## src/rtl/ddr_arb_pkg.sv

```systemverilog
// ddr_arb_pkg: shared types and helpers for the DDR port arbiter.
package ddr_arb_pkg;
    typedef enum logic {IDLE, BUSY} state_t;
    localparam int PERF_W = 32;
    function automatic int gnt_w(input int n);
        return (n > 1) ? $clog2(n) : 1;
    endfunction
endpackage

```

## src/rtl/ddr_arb_rr_pick.sv

```systemverilog
// ddr_arb_rr_pick: combinational round-robin picker, first request after last_ptr wins.
module ddr_arb_rr_pick
    import ddr_arb_pkg::*;
#(
    parameter int N  = 4,
    parameter int GW = gnt_w(N)
) (
    input  logic [N-1:0]  req,
    input  logic [GW-1:0] last_ptr,
    output logic [GW-1:0] pick,
    output logic          any_req
);
    logic [GW-1:0] idx;
    always_comb begin
        pick = '0;
        idx  = '0;
        // Scan farthest-first so the nearest requester after last_ptr overwrites last.
        for (int k = N; k >= 1; k--) begin
            idx = GW'((int'(last_ptr) + k) % N);
            if (req[idx]) pick = idx;
        end
    end
    assign any_req = |req;
endmodule

```

## src/rtl/ddr_port_arbiter.sv

```systemverilog
// ddr_port_arbiter: round-robin sharing of the DDR controller port with MAX_HOLD burst hold.
// Optional per-port performance counters under DDR_ARB_PERF_CNT_EN.
module ddr_port_arbiter
    import ddr_arb_pkg::*;
#(
    parameter int NUM_PORTS  = 4,
    parameter int ADDR_WIDTH = 32,
    parameter int DATA_WIDTH = 64,
    parameter int MAX_HOLD   = 8
) (
    input  logic                             mem_clk,
    input  logic                             mem_rst,
    input  logic [NUM_PORTS-1:0]             req_valid,
    input  logic [NUM_PORTS-1:0]             req_write,
    input  logic [NUM_PORTS*ADDR_WIDTH-1:0]  req_addr,
    input  logic [NUM_PORTS*DATA_WIDTH-1:0]  req_wdata,
    output logic [NUM_PORTS-1:0]             req_ready,
    output logic [NUM_PORTS-1:0]             req_rvalid,
    output logic [DATA_WIDTH-1:0]            req_rdata,
    output logic [ADDR_WIDTH-1:0]            ctl_addr,
    output logic [DATA_WIDTH-1:0]            ctl_wdata,
    output logic                             ctl_valid,
    output logic                             ctl_write,
    input  logic                             ctl_ready,
    input  logic [DATA_WIDTH-1:0]            ctl_rdata,
    input  logic                             perf_clr,
    output logic [NUM_PORTS*PERF_W-1:0]      perf_cnt
);
    localparam int GW = gnt_w(NUM_PORTS);
    localparam int HW = $clog2(MAX_HOLD) + 1;

    state_t        state_q, state_d;
    logic [GW-1:0] grant_q, grant_d, last_ptr_q, last_ptr_d, pick;
    logic [HW-1:0] hold_cnt_q, hold_cnt_d;
    logic          any_req, hs;

    ddr_arb_rr_pick #(.N(NUM_PORTS), .GW(GW)) u_pick (
        .req      (req_valid),
        .last_ptr (last_ptr_q),
        .pick     (pick),
        .any_req  (any_req)
    );

    always_ff @(posedge mem_clk or posedge mem_rst) begin
        if (mem_rst) begin
            state_q    <= IDLE;
            grant_q    <= '0;
            last_ptr_q <= GW'(NUM_PORTS - 1);
            hold_cnt_q <= '0;
        end else begin
            state_q    <= state_d;
            grant_q    <= grant_d;
            last_ptr_q <= last_ptr_d;
            hold_cnt_q <= hold_cnt_d;
        end
    end

    always_comb begin
        state_d    = state_q;
        grant_d    = grant_q;
        last_ptr_d = last_ptr_q;
        hold_cnt_d = hold_cnt_q;
        if (state_q == IDLE) begin
            if (any_req) begin
                state_d    = BUSY;
                grant_d    = pick;
                hold_cnt_d = '0;
            end
        end else if (!req_valid[grant_q] || (hs && hold_cnt_q == HW'(MAX_HOLD - 1))) begin
            state_d    = IDLE;
            last_ptr_d = grant_q;
        end else if (hs) begin
            hold_cnt_d = hold_cnt_q + HW'(1);
        end
    end

    always_comb begin
        ctl_valid  = (state_q == BUSY) & req_valid[grant_q];
        ctl_write  = req_write[grant_q];
        ctl_addr   = req_addr[grant_q*ADDR_WIDTH +: ADDR_WIDTH];
        ctl_wdata  = req_wdata[grant_q*DATA_WIDTH +: DATA_WIDTH];
        hs         = ctl_valid & ctl_ready;
        req_ready  = hs ? (NUM_PORTS'(1) << grant_q) : '0;
        req_rvalid = ctl_write ? '0 : req_ready;
        req_rdata  = ctl_rdata;
    end

`ifdef DDR_ARB_PERF_CNT_EN
    logic [NUM_PORTS-1:0][PERF_W-1:0] perf_q, perf_d;
    always_comb begin
        perf_d = perf_q;
        for (int i = 0; i < NUM_PORTS; i++)
            perf_d[i] = perf_clr ? '0 : perf_q[i] + PERF_W'(req_ready[i]);
    end
    always_ff @(posedge mem_clk or posedge mem_rst) begin
        if (mem_rst) perf_q <= '0;
        else         perf_q <= perf_d;
    end
    assign perf_cnt = perf_q;
`else
    logic unused_perf_clr;
    assign unused_perf_clr = perf_clr;
    assign perf_cnt        = '0;
`endif
endmodule

```

## config.mk

```make
export PLATFORM = ihp-sg13g2
export DESIGN_NAME = ddr_port_arbiter
export DESIGN_NICKNAME = d
export VERILOG_FILES = /design/src/rtl/ddr_arb_pkg.sv /design/src/rtl/ddr_arb_rr_pick.sv /design/src/rtl/ddr_port_arbiter.sv
export SDC_FILE = /design/constraint.sdc
export NUM_CORES = 1
export LEC_CHECK = 0
export ABC_AREA = 1
export BUFFER_PORTS_ARGS = -buffer_cell sg13g2_buf_2
export CAP_MARGIN = 10
export CORE_AREA = 25 25 233 236
export CTS_CLUSTER_SIZE = 5
export DETAILED_ROUTE_END_ITERATION = 8
export DIE_AREA = 0 0 258 261
export GPL_TIMING_DRIVEN = 0
export PLACE_DENSITY = 0.48
export RECOVER_POWER = 100
export SLEW_MARGIN = 0
export SYNTH_ARGS = -nofsm -noshare
export SYNTH_HDL_FRONTEND = slang
export SYNTH_SLANG_ARGS = --single-unit
```

## constraint.sdc

```tcl
create_clock -name mem_clk -period 1.2 [get_ports mem_clk]
set_clock_uncertainty 0.15 [all_clocks]
set_input_delay 0 -clock mem_clk [delete_from_list [all_inputs] [get_ports mem_clk]]
set_output_delay 0 -clock mem_clk [all_outputs]
set_load 0.005 [all_outputs]
```

; ---- Word level (Yosys, flattened, before mapping)
; Index checks and enable logic that the tools add are counted.
[word_totals]
register_bits = 9
latchBits = 0
mem_bits_rw = 0
rom_bits = 0
input_bits = 460
output_inout_bits = 298
n_memories = 0
[op_classes]
addsub = 5
mul = 0
n_div = 0
order_cmp = 5
n_eq_ne = 3
n_shift = 3
muxes = 25
n_bitwise = 3
n_reduce_logical = 8
[ops]
columns = operator, count
row1 = variable part select 256 x 9 -> 64 bit, 1
row2 = variable part select 128 x 8 -> 32 bit, 1
row3 = 2-to-1 mux 4 bit, 6
row4 = less-than comparator 2 x 3 -> 1 bit (second input constant), 5
row5 = binary-select mux 1 bit (select 2 bit), 6
row6 = 2-to-1 mux 1 bit, 9
row7 = 2-to-1 mux 2 bit, 4
row8 = adder 2 x 1 -> 2 bit (second input constant), 2
row9 = adder 2 bit (second input constant), 2
row10 = adder 4 x 1 -> 4 bit (second input constant), 1
row11 = equality test 4 x 3 -> 1 bit (second input constant), 1
row12 = AND reduction 2 bit, 2
row13 = OR reduction 4 bit, 1
row14 = << shifter 1 x 2 -> 4 bit (first input constant), 1
row15 = AND reduction 3 bit, 1
row16 = bitwise AND 1 bit, 2
row17 = inequality test 2 x 1 -> 1 bit (second input constant), 1
row18 = inequality test 2 bit (second input constant), 1
row19 = nonzero test 2 bit, 1
row20 = logical AND 1 bit, 1
row21 = zero test 1 bit, 1
row22 = logical OR 1 bit, 1
row23 = NOT 1 bit, 1

; ---- Longest topological paths before layout
; Gate-level depths: netlist of the first run.
[depth]
ltp_word = 8
ltp_mapped = 11

; ---- Cells and area by module
; From an unflattened synthesis of the first run, not the netlist that was laid out.
[unflattened]
cells_unflattened = 646
hier_area_um2 = 5958.5
[modules_own_cells]
columns = mod, n_inst, cells_per_inst, area_each_um2
row1 = ddr_port_arbiter, 1, 610, 5637.3
row2 = ddr_arb_rr_pick, 1, 36, 321.1

; ---- Worst setup path after synthesis of the first run
; No wires, ideal clock.
[synth_path]
path_type = reg-to-reg
from = register grant_q[0]
to = register hold_cnt_q[1]
arrival_ns = 0.829
required_ns = 0.932
setup_slack_ns = 0.103
stages_incl_launch_ff = 12
n_path_buf = 1
synth_period_minus_slack_ns = 1.097
cell_sequence = dfrbpq_1 > inv_4 > nor2_2 > buf_8 > nand2_2 > o21ai_1 > nor2_2 > nor2_2 > nand2_2 > nand2_2 > nand2_1 > nand2_1
[synth_between]
elab_chain_len = 8
[synth_lines]
columns = element, line_no
row1 = start: declaration, ddr_port_arbiter.sv:33  ; logic [GW-1:0] grant_q, grant_d, last_ptr_q, last_ptr_d, pick;
row2 = start signal: assignment, ddr_port_arbiter.sv:52  ; grant_q <= grant_d;
row3 = binary-select mux 1 bit (select 2 bit) *, "ddr_port_arbiter.sv:69, ddr_port_arbiter.sv:78"
row4 = 2-to-1 mux 1 bit (not written as such) *, "ddr_port_arbiter.sv:69, ddr_port_arbiter.sv:78"
row5 = bitwise AND 1 bit, ddr_port_arbiter.sv:78  ; ctl_valid = (state_q == BUSY) & req_valid[grant_q];
row6 = bitwise AND 1 bit, ddr_port_arbiter.sv:82  ; hs = ctl_valid & ctl_ready;
row7 = logical AND 1 bit, ddr_port_arbiter.sv:69  ; end else if (!req_valid[grant_q] || (hs && hold_cnt_q == HW'(MAX_HOLD - 1))) begin
row8 = logical OR 1 bit, ddr_port_arbiter.sv:69
row9 = inequality test 2 bit (no source line), n/a
row10 = AND reduction 3 bit (no source line) *, n/a
row11 = end signal: assignment, ddr_port_arbiter.sv:54  ; hold_cnt_q <= hold_cnt_d;
row12 = end: declaration, ddr_port_arbiter.sv:34  ; logic [HW-1:0] hold_cnt_q, hold_cnt_d;
; Every way passes the cells marked *; elsewhere a longest branch is shown, timed or not. The select of a mux whose other input is x is not followed.
; A chain may end at the register's enable or synchronous reset.

; ---- Final worst setup path of the first run
[layout_path]
from = register grant_q[0]
to = output port ctl_wdata[24]
[layout_between]
elab_chain_len = 1
[layout_lines]
columns = element, line_no
row1 = variable part select 256 x 9 -> 64 bit, ddr_port_arbiter.sv:81  ; ctl_wdata = req_wdata[grant_q*DATA_WIDTH +: DATA_WIDTH];
row2 = end: declaration, ddr_port_arbiter.sv:21  ; output logic [DATA_WIDTH-1:0] ctl_wdata,
; No other way between the ends.

==> results of run 1 <==
[final cells by class]
type	count	area, µm²
fill	2985	26700
timing repair buffer	727	8640
multi-input combinational	376	3630
buffer	228	2600
tie	128	929
sequential	9	445
inverter	18	134
clock buffer	3	70.8
clock inverter	1	5.44
[worst paths after layout]
kind / start / end / slack, ns / depth (start not counted)
setup / recovery: grant_q[0] / ctl_wdata[24] / -0.16 / 12
hold / removal: ctl_rdata[17] / req_rdata[17] / -0.005 / 2
setup reg to reg: grant_q[0] / hold_cnt_q[2] / -0.12 / 10
hold reg to reg: hold_cnt_q[3] / hold_cnt_q[3] / 0.12 / 2
max in group asynchronous: mem_rst / grant_q[1] / 0.29 / 4
min in group asynchronous: mem_rst / hold_cnt_q[3] / 0.31 / 3
[timing repair]
| action | CTS | global route |
|---|---|---|
| endpoints found under the setup margin | 113 | 107 |
| hold buffers | 64 | 0 |
| setup buffers | 28 | 30 |
| endpoints found under the hold margin | 64 | 0 |
| resized for setup | 217 | 117 |
| pin swaps | 28 | 64 |
[power by group]
group	internal, mW	switching (mW)
sequential	0.584	0.0678
combinational	7.44	5.44
clock	0.186	0.0828
total	8.21	5.59
[synth_stat cells (all sizes together) (2+ instances only)]
library cell  number
nand2            132
nor2              17
dfrbpq             9
nor3               6
a22oi            194
buf              237
o21ai              4
inv               18
nand2b             2
nand3             11
a21oi              6
[cell families (layout without fill, tap and decap cells)]
family	after synthesis	count (layout)	share of synthesized area, %
and+or+nand+nor	171	171	22.6
DFF	9	9	7.52
other	1	128	0.124
AOI/OAI and AO/OA	204	204	37.4
buffers and inverters	255	977	32.1
xor gates and xnor gates	1	1	0.247
[worst reg2reg max path, stage delays in order (launching register included)]
cell and delay, ns:
dfrbpq_2 0.21, buf_1 0.09, nand2_2 0.08, buf_8 0.09, o21ai_1 0.11, nor2_2 0.07
nor2_2 0.13, nand2_2 0.09, nand2_2 0.09, nand2_2 0.07, nand2_2 0.03
[metrics by stage]
step	instances	utilization (%)	setup TNS, ns
after floorplan	768	-	0
after global placement	1332	27.6	-12.40
after detailed placement	1375	28.4	-50.16
after CTS	1464	34.8	-5.03
after global routing	1490	38.1	-14.72
final	1490	38.1	-7.09
[state kept, by name (all words and copies together), names as in the netlist]
| register | flops |
|---|---|
| grant_q | 2 |
| last_ptr_q | 2 |
| hold_cnt_q | 4 |
| state_q | 1 |
[per-layer routing]
metal / track usage (%) / vias to the layer above
Metal1: - / 3688
Metal2: 27.6 / 3599
Metal3: 18.2 / 221
Metal4: 0.319 / 4
Metal5: 0 / -
==> impl_metrics.env, run 1 <==
export IMPL_crit_type="flip-flop to primary output"
export IMPL_track_usage_pct=11.3
export IMPL_hold_violations=1
export IMPL_worst_pin_slew_ns=0.236
export IMPL_yosys_area_top_type="a22oi_1"
export IMPL_cp_common_cell="buf_16"
export IMPL_relSlewSlack_pct=90.6
export IMPL_wl_metal3_um=28100
export IMPL_highest_layer="Metal5"
export IMPL_clk_latency_ns=0.12
export IMPL_placed_area_um2=12200
export IMPL_synthTopCellsByArea="a22oi_1 36%, buf_1 28%, nand2_1 15%"
export IMPL_antenna_found_initial=0
export IMPL_tritoncts_num_buffers=3
export IMPL_finalPower_mw=13.8
export IMPL_grt_overflow_total=0
export IMPL_n_antenna_cell=0
export IMPL_critPathRequiredTime_ns=1.05
export IMPL_maxCapViolCount=0
export IMPL_synthFlopType="dfrbpq_1"
export IMPL_ys_types=23
export IMPL_finalNetCount=1951
export IMPL_wl_per_cell_um=42.1
export IMPL_powerDensity_nw_per_um2=839
export IMPL_grt_first_pass_wirelength_um=78000
export IMPL_io_pins=758
export IMPL_fin_crit_sh_pct=113
export IMPL_critPathArrivalTime_ns=1.21
export IMPL_syn_to_final_growth_pct=180
export IMPL_synthesis_area_um2=5870
export IMPL_place_ws_ns=-0.767
export IMPL_clk_path_buf_depth=2
export IMPL_first_pass_iters=5
export IMPL_grt_max_degree=9
export IMPL_status="finished, violations left"
export IMPL_setup_viol_count_final=97
export IMPL_rows=55
export IMPL_crit_buf_inv=9
export IMPL_drv_fanout=0
export IMPL_h_tree_depth=1
export IMPL_cp_start_kind="flip-flop"
export IMPL_vdd_drop_max_mv=26.6
export IMPL_drive_gt1_share_pct=43.6
export IMPL_route_metal4_wl_um=2050
export IMPL_drtAntennaViolNets=0
export IMPL_fmax_ghz=0.734
export IMPL_cp_end_kind="primary output"
export IMPL_synth_warnings=1
export IMPL_cts_clk_slew_worst_paths_ns=0.02
export IMPL_cp_max_fo=5
export IMPL_root_buffer="buf_8"
export IMPL_layout_common_cells="506 x buf_2, 280 x buf_1, 194 x a22oi_1"
export IMPL_routed_via_count=7512
export IMPL_gp_congestion=0.750
export IMPL_p_leak_nw=1820
export IMPL_fin_area_um2=16400
export IMPL_die_x_um=258
export IMPL_seq_area_frac_synth_pct=7.52
export IMPL_cp_slowest_cell="dfrbpq_2"
export IMPL_grt_setup_unrepaired="true"
export IMPL_drc=0
export IMPL_core_area_um2=43100
export IMPL_routed_via_density=5.04
export IMPL_synth_cells=641
export IMPL_synth_top_area_share_pct=35.9
export IMPL_tap_cell_count=0
export IMPL_die_h_um=261
export IMPL_period_needed_ns=1.36
export IMPL_grt_pass1_vias=7356
export IMPL_dp_hpwl_um=55900
export IMPL_slowest_delay_ns=0.20
export IMPL_drtIter0Drc=610
export IMPL_wl_metal2_um=32600
export IMPL_die_area_um2=67300
export IMPL_finalHoldWorstSlack_ns=-0.00484
export IMPL_crit_chain="buf_1, nand2_2, buf_8, inv_8, buf_16, buf_16, buf_8, buf_16, buf_2, a22oi_1, nand2_1, buf_2"
export IMPL_failed_checks="negative hold slack, negative setup slack"
export IMPL_hold_path_class="primary input to primary output"
export IMPL_drv_slew=0
export IMPL_cts_sinks=9
export IMPL_avgSynthCellArea_um2=9.16
export IMPL_io_buffers=564
export IMPL_cts_tree="built"
export IMPL_layout_setup_ws_ns=-0.162
export IMPL_ys_ff_latch=9
export IMPL_start_util_pct=13.6
export IMPL_final_common_cell="buf_2"
export IMPL_wl_um=62700
export IMPL_yosysChipArea_um2=5870
export IMPL_critPathTopFamily="buffers and inverters"
Note: power is estimated with default switching activity, not from simulation.
==> run 2: changes to the inputs <==
HOLD_SLACK_MARGIN = 0.08   (was default)
SKIP_LAST_GASP = 1   (was default)
==> impl_metrics.env, run 2 (synthesis gave the netlist of run 1 again) <==
export IMPL_status="finished, violations left"
export IMPL_failed_checks="negative setup slack"
export IMPL_crit_chain="inv_4, nor2_2, buf_8, buf_16, buf_4, buf_8, buf_16, buf_16, buf_16, a22oi_1, nand2_2, buf_8"
export IMPL_antenna_found_initial=0
export IMPL_fillCellCount=2852
export IMPL_grt_pass1_vias=7832
export IMPL_crit_buf_inv=9
export IMPL_clk_latency_ns=0.12
export IMPL_critPathTopFamily="buffers and inverters"
export IMPL_drive_gt1_share_pct=40.6
export IMPL_slowest_delay_ns=0.20
export IMPL_place_ws_ns=-0.767
export IMPL_cts_tree="built"
export IMPL_layout_common_cells="508 x buf_2, 283 x buf_1, 194 x a22oi_1"
export IMPL_fin_area_um2=17900
export IMPL_cp_slowest_cell="dfrbpq_2"
export IMPL_io_buffers=564
export IMPL_die_area_um2=67300
export IMPL_drtAntennaViolNets=0
export IMPL_drc=0
export IMPL_finalPower_mw=13.8
export IMPL_drv_slew=0
export IMPL_rows=55
export IMPL_hold_path_class="primary input to primary output"
export IMPL_p_leak_nw=1760
export IMPL_powerDensity_nw_per_um2=774
export IMPL_routed_via_count=8044
export IMPL_fmax_ghz=0.739
export IMPL_place_inst=1375
export IMPL_crit_type="flip-flop to primary output"
export IMPL_die_x_um=258
export IMPL_top_register="hold_cnt_q"
export IMPL_routed_via_density=5.05
export IMPL_track_usage_pct=11.7
export IMPL_setup_tns_ns=-6.71
export IMPL_h_tree_depth=1
export IMPL_cts_sinks=9
export IMPL_hp_start="req_wdata[133]"
export IMPL_maxCapViolCount=0
export IMPL_cp_start_kind="flip-flop"
export IMPL_core_area_um2=43100
export IMPL_placed_area_um2=12200
export IMPL_n_antenna_cell=0
export IMPL_layout_setup_ws_ns=-0.154
export IMPL_grt_first_pass_wirelength_um=81100
export IMPL_route_metal4_wl_um=2860
export IMPL_largest_reg_flops=4
export IMPL_syn_to_final_growth_pct=204
export IMPL_setup_viol_count_final=102
export IMPL_clk_path_buf_depth=2
export IMPL_final_common_cell="buf_2"
export IMPL_largestRegisters="hold_cnt_q x4, grant_q x2, last_ptr_q x2"
export IMPL_relSlewSlack_pct=90.7
export IMPL_first_pass_iters=4
export IMPL_wl_metal2_um=32900
export IMPL_grt_overflow_total=0
export IMPL_die_h_um=261
export IMPL_cp_common_cell="buf_16"
export IMPL_critPathArrivalTime_ns=1.20
export IMPL_critPathLaunch="grant_q[0]"
export IMPL_wl_metal3_um=28500
export IMPL_drv_fanout=0
export IMPL_worst_pin_slew_ns=0.234
export IMPL_dp_hpwl_um=55900
export IMPL_grt_max_degree=9
export IMPL_fin_crit_sh_pct=113
export IMPL_gp_congestion=0.750
export IMPL_worstReg2RegStart="grant_q[0]"
export IMPL_wl_um=64400
export IMPL_drtIter0Drc=524
export IMPL_grt_setup_unrepaired="true"
export IMPL_vdd_drop_max_mv=32.1
export IMPL_tritoncts_num_buffers=3
export IMPL_tap_cell_count=0
export IMPL_finalNetCount=2053
export IMPL_root_buffer="buf_8"
export IMPL_hold_violations=0
export IMPL_wl_per_cell_um=40.5
export IMPL_period_needed_ns=1.35
export IMPL_cp_end_kind="primary output"
export IMPL_final_cells=1592
export IMPL_cp_max_fo=8
export IMPL_cts_clk_slew_worst_paths_ns=0.02
export IMPL_critPathRequiredTime_ns=1.05
export IMPL_io_pins=758
export IMPL_start_util_pct=13.6
==> run 2: changes by cell type in the layout (fill, tap and decap cells not counted) <==
| cell | change |
|---|---|
| nand2_2 | -1 |
| inv_1 | -1 |
| buf_16 | -7 |
| inv_8 | -1 |
| buf_2 | +2 |
| inv_2 | +1 |
| buf_4 | -1 |
| nand2_1 | +1 |
| buf_1 | +3 |
| buf_8 | +3 |
| inv_4 | +1 |
| dlygate4sd3_1 | +102 |
==> run 2: power breakdown <==
group	switching [mW]	total, mW	internal [mW]
combinational	5.47	12.9	7.45
clock	0.0839	0.272	0.186
sequential	0.0692	0.654	0.584
==> run 2: repair_timing <==
item                       4_1_cts  5_1_grt
setup endpoints to repair      113      110
cloned                           0        0
hold endpoints to repair       126        0
pin swaps                       28       48
resized for setup              195      113
hold buffers                   166        0
setup buffers                   28       30
==> run 2: final timing paths <==
kind	slack (ns)	to	cells after the start
worst max-delay path	-0.15	ctl_wdata[55]	12
max in group asynchronous	0.29	grant_q[1]	4
min in group asynchronous	0.31	hold_cnt_q[3]	3
worst min register to register	0.12	hold_cnt_q[3]	2
worst min-delay path	0.07	ctl_wdata[5]	4
worst max register to register	-0.10	hold_cnt_q[2]	12
==> run 2: final cells by class <==
type | instances | area, µm² | share of cell area, %
clock buffers | 3 | 70.8 | 0.396
inverters | 18 | 129 | 0.721
flip-flops and latches | 9 | 445 | 2.49
clock inverters | 1 | 5.44 | 0.0304
tie cells | 128 | 929 | 5.20
repair buffers | 827 | 10100 | 56.7
plain buffers | 230 | 2530 | 14.2
multi-input cells | 376 | 3620 | 20.3
==> run 2: worst reg2reg max path: stages (launching register included) <==
cell	delay, ns
dfrbpq_2	0.21
inv_4	0.04
nor2_2	0.06
buf_8	0.08
buf_16	0.07
nand2_2	0.04
o21ai_1	0.05
nor2_2	0.07
nor2_2	0.13
nand2_2	0.10
nand2_2	0.09
nand2_2	0.07
nand2_2	0.03
==> run 2: metrics by stage <==
stage / util [%] / hold WS (ns)
global placement: 27.6 / -0.0315
global route: 41.5 / 0.0857
floorplan: - / -0.0965
finish: 41.5 / 0.0737
detailed placement: 28.4 / -0.0315
CTS: 38.0 / 0.0800
==> run 2: per-layer routing <==
metal   track usage (%)  vias to the layer above  share of wire [%]
Metal5                0                        -               0.11
Metal1                -                     3894                  -
Metal3             18.5                      339                 44
Metal4            0.586                       16                4.4
Metal2             28.5                     3795                 51
==> run 3: changes to the inputs <==
PLACE_DENSITY = 0.53   (was 0.48)
SLEW_MARGIN = 40   (was 0)
==> impl_metrics.env, run 3 (synthesis gave the netlist of run 1 again) <==
export IMPL_slowest_delay_ns=0.21
export IMPL_routed_via_count=8473
export IMPL_core_area_um2=43100
export IMPL_worst_pin_slew_ns=0.229
export IMPL_drtAntennaViolNets=0
export IMPL_io_buffers=564
export IMPL_setup_viol_count_final=88
export IMPL_n_antenna_cell=0
export IMPL_hold_violations=0
export IMPL_finalNetCount=2077
export IMPL_setup_tns_ns=-3.70
export IMPL_p_leak_nw=1760
export IMPL_first_pass_iters=5
export IMPL_drive_gt1_share_pct=40.3
export IMPL_hold_path_class="primary input to primary output"
export IMPL_routed_via_density=5.24
export IMPL_critPathRequiredTime_ns=1.06
export IMPL_clk_path_buf_depth=2
export IMPL_r2r_slack_ns=-0.12
export IMPL_start_util_pct=13.6
export IMPL_rows=55
export IMPL_place_ws_ns=-0.829
export IMPL_layout_setup_ws_ns=-0.117
export IMPL_clk_latency_ns=0.13
export IMPL_critPathArrivalTime_ns=1.18
export IMPL_die_area_um2=67300
export IMPL_reg2regPathDepth=11
export IMPL_route_metal4_wl_um=4050
export IMPL_crit_type="flip-flop to flip-flop"
export IMPL_drc=0
export IMPL_cp_start_kind="flip-flop"
export IMPL_failed_checks="negative setup slack"
export IMPL_top_register="hold_cnt_q"
export IMPL_wl_per_cell_um=40.2
export IMPL_grt_first_pass_wirelength_um=82600
export IMPL_cp_common_cell="nand2_2"
export IMPL_drtIter0Drc=827
export IMPL_grt_overflow_total=0
export IMPL_cts_sinks=9
export IMPL_critPathLaunch="grant_q[0]"
export IMPL_grt_max_degree=9
export IMPL_largest_reg_flops=4
export IMPL_largestRegisters="hold_cnt_q x4, grant_q x2, last_ptr_q x2"
export IMPL_drv_slew=0
export IMPL_drv_fanout=0
export IMPL_critPathTopFamily="simple AND/OR/NAND/NOR gates"
export IMPL_cp_max_fo=4
export IMPL_grt_setup_unrepaired="true"
export IMPL_dp_hpwl_um=53700
export IMPL_status="finished, violations left"
export IMPL_syn_to_final_growth_pct=210
export IMPL_root_buffer="buf_8"
export IMPL_worstReg2RegStart="grant_q[0]"
export IMPL_fillCellCount=2765
export IMPL_tap_cell_count=0
export IMPL_grt_pass1_vias=8191
export IMPL_io_pins=758
export IMPL_fmax_ghz=0.759
export IMPL_die_x_um=258
export IMPL_tritoncts_num_buffers=3
export IMPL_r2r_end="hold_cnt_q[1]"
export IMPL_layout_common_cells="511 x buf_2, 284 x buf_1, 194 x a22oi_1"
export IMPL_maxCapViolCount=0
export IMPL_die_h_um=261
export IMPL_finalHoldWorstSlack_ns=0.0722
export IMPL_cp_endpoint="hold_cnt_q[1]"
export IMPL_cts_clk_slew_worst_paths_ns=0.03
export IMPL_relSlewSlack_pct=90.9
export IMPL_vdd_drop_max_mv=25.1
export IMPL_cp_end_kind="flip-flop"
export IMPL_h_tree_depth=1
export IMPL_crit_chain="inv_4, nand2_2, buf_8, o21ai_1, nor2_2, nor2_2, buf_2, nand2_2, nand2_2, nand2_1, nand2_1"
export IMPL_period_needed_ns=1.32
export IMPL_gp_congestion=0.740
export IMPL_wl_um=65000
export IMPL_final_common_cell="buf_2"
export IMPL_critical_path_cell_count=11
export IMPL_antenna_found_initial=1
export IMPL_finalPower_mw=13.8
export IMPL_powerDensity_nw_per_um2=757
export IMPL_fin_crit_sh_pct=110
export IMPL_wl_metal2_um=32800
export IMPL_crit_buf_inv=3
export IMPL_cts_tree="built"
export IMPL_wl_metal3_um=27900
export IMPL_track_usage_pct=11.7
export IMPL_cp_slowest_cell="dfrbpq_2"
-- run 3: cell types whose count changed in the layout (fill, tap and decap cells not counted), sizes merged --
cell / delta
dlygate4sd3: +20
buf: +4
-- run 3: per-layer routing --
layer   track usage (%)  vias to the layer above  share of wire, %
Metal1                -                     3929                 -
Metal2             28.7                     3989                50
Metal3             18.3                      521                43
Metal4            0.994                       34               6.2
Metal5           0.0156                        -              0.42
-- run 3: final cells by class --
cell class | instances | area, µm² | area share (%)
Buffer | 228 | 2460 | 13.5
Clock buffer | 3 | 70.8 | 0.388
Clock inverter | 1 | 5.44 | 0.0299
Inverter | 18 | 129 | 0.707
Multi-Input combinational cell | 376 | 3630 | 19.9
Sequential cell | 9 | 445 | 2.44
Tie cell | 128 | 929 | 5.10
Timing Repair Buffer | 853 | 10600 | 57.9
-- run 3: worst min-delay path by stage --
stage | startpoint | to | slack [ns] | depth (start not counted)
detailed placement | ctl_rdata[19] | req_rdata[19] | -0.03 | 2
CTS | req_wdata[135] | ctl_wdata[7] | 0.08 | 4
global route | req_wdata[117] | ctl_wdata[53] | 0.09 | 4
global placement | ctl_rdata[44] | req_rdata[44] | -0.03 | 2
finish | req_addr[93] | ctl_addr[29] | 0.07 | 4
floorplan | ctl_rdata[0] | req_rdata[0] | -0.1 | 1
-- run 3: worst min-delay path, delay by kind of cell --
family | cells | cell delay, ns
buffers and inverters | 2 | 0.12
AO/OA/AOI/OAI | 1 | 0.06
AND/OR/NAND/NOR | 1 | 0.04
-- run 3: repair_timing --
item / 4_1_cts / 5_1_grt
setup buffers: 45 / 25
pin swaps: 31 / 59
endpoints found under the hold margin: 132 / 0
resized for setup: 244 / 76
hold buffers: 186 / 0
cloned: 0 / 0
endpoints found under the setup margin: 113 / 106
-- run 3: metrics by stage --
| stage | instances | utilization [%] | instance area (µm²) |
|---|---|---|---|
| finish | 1616 | 42.3 | 18200 |
| global placement | 1332 | 27.6 | 11900 |
| CTS | 1604 | 40.6 | 17500 |
| global route | 1616 | 42.3 | 18200 |
| detailed placement | 1375 | 28.4 | 12200 |
| floorplan | 768 | - | 6790 |
-- run 3: power by group --
group / internal [mW] / total, mW / switching (mW)
combinational: 7.38 / 12.9 / 5.49
clock: 0.187 / 0.279 / 0.0915
sequential: 0.584 / 0.653 / 0.0691
total: 8.15 / 13.8 / 5.65
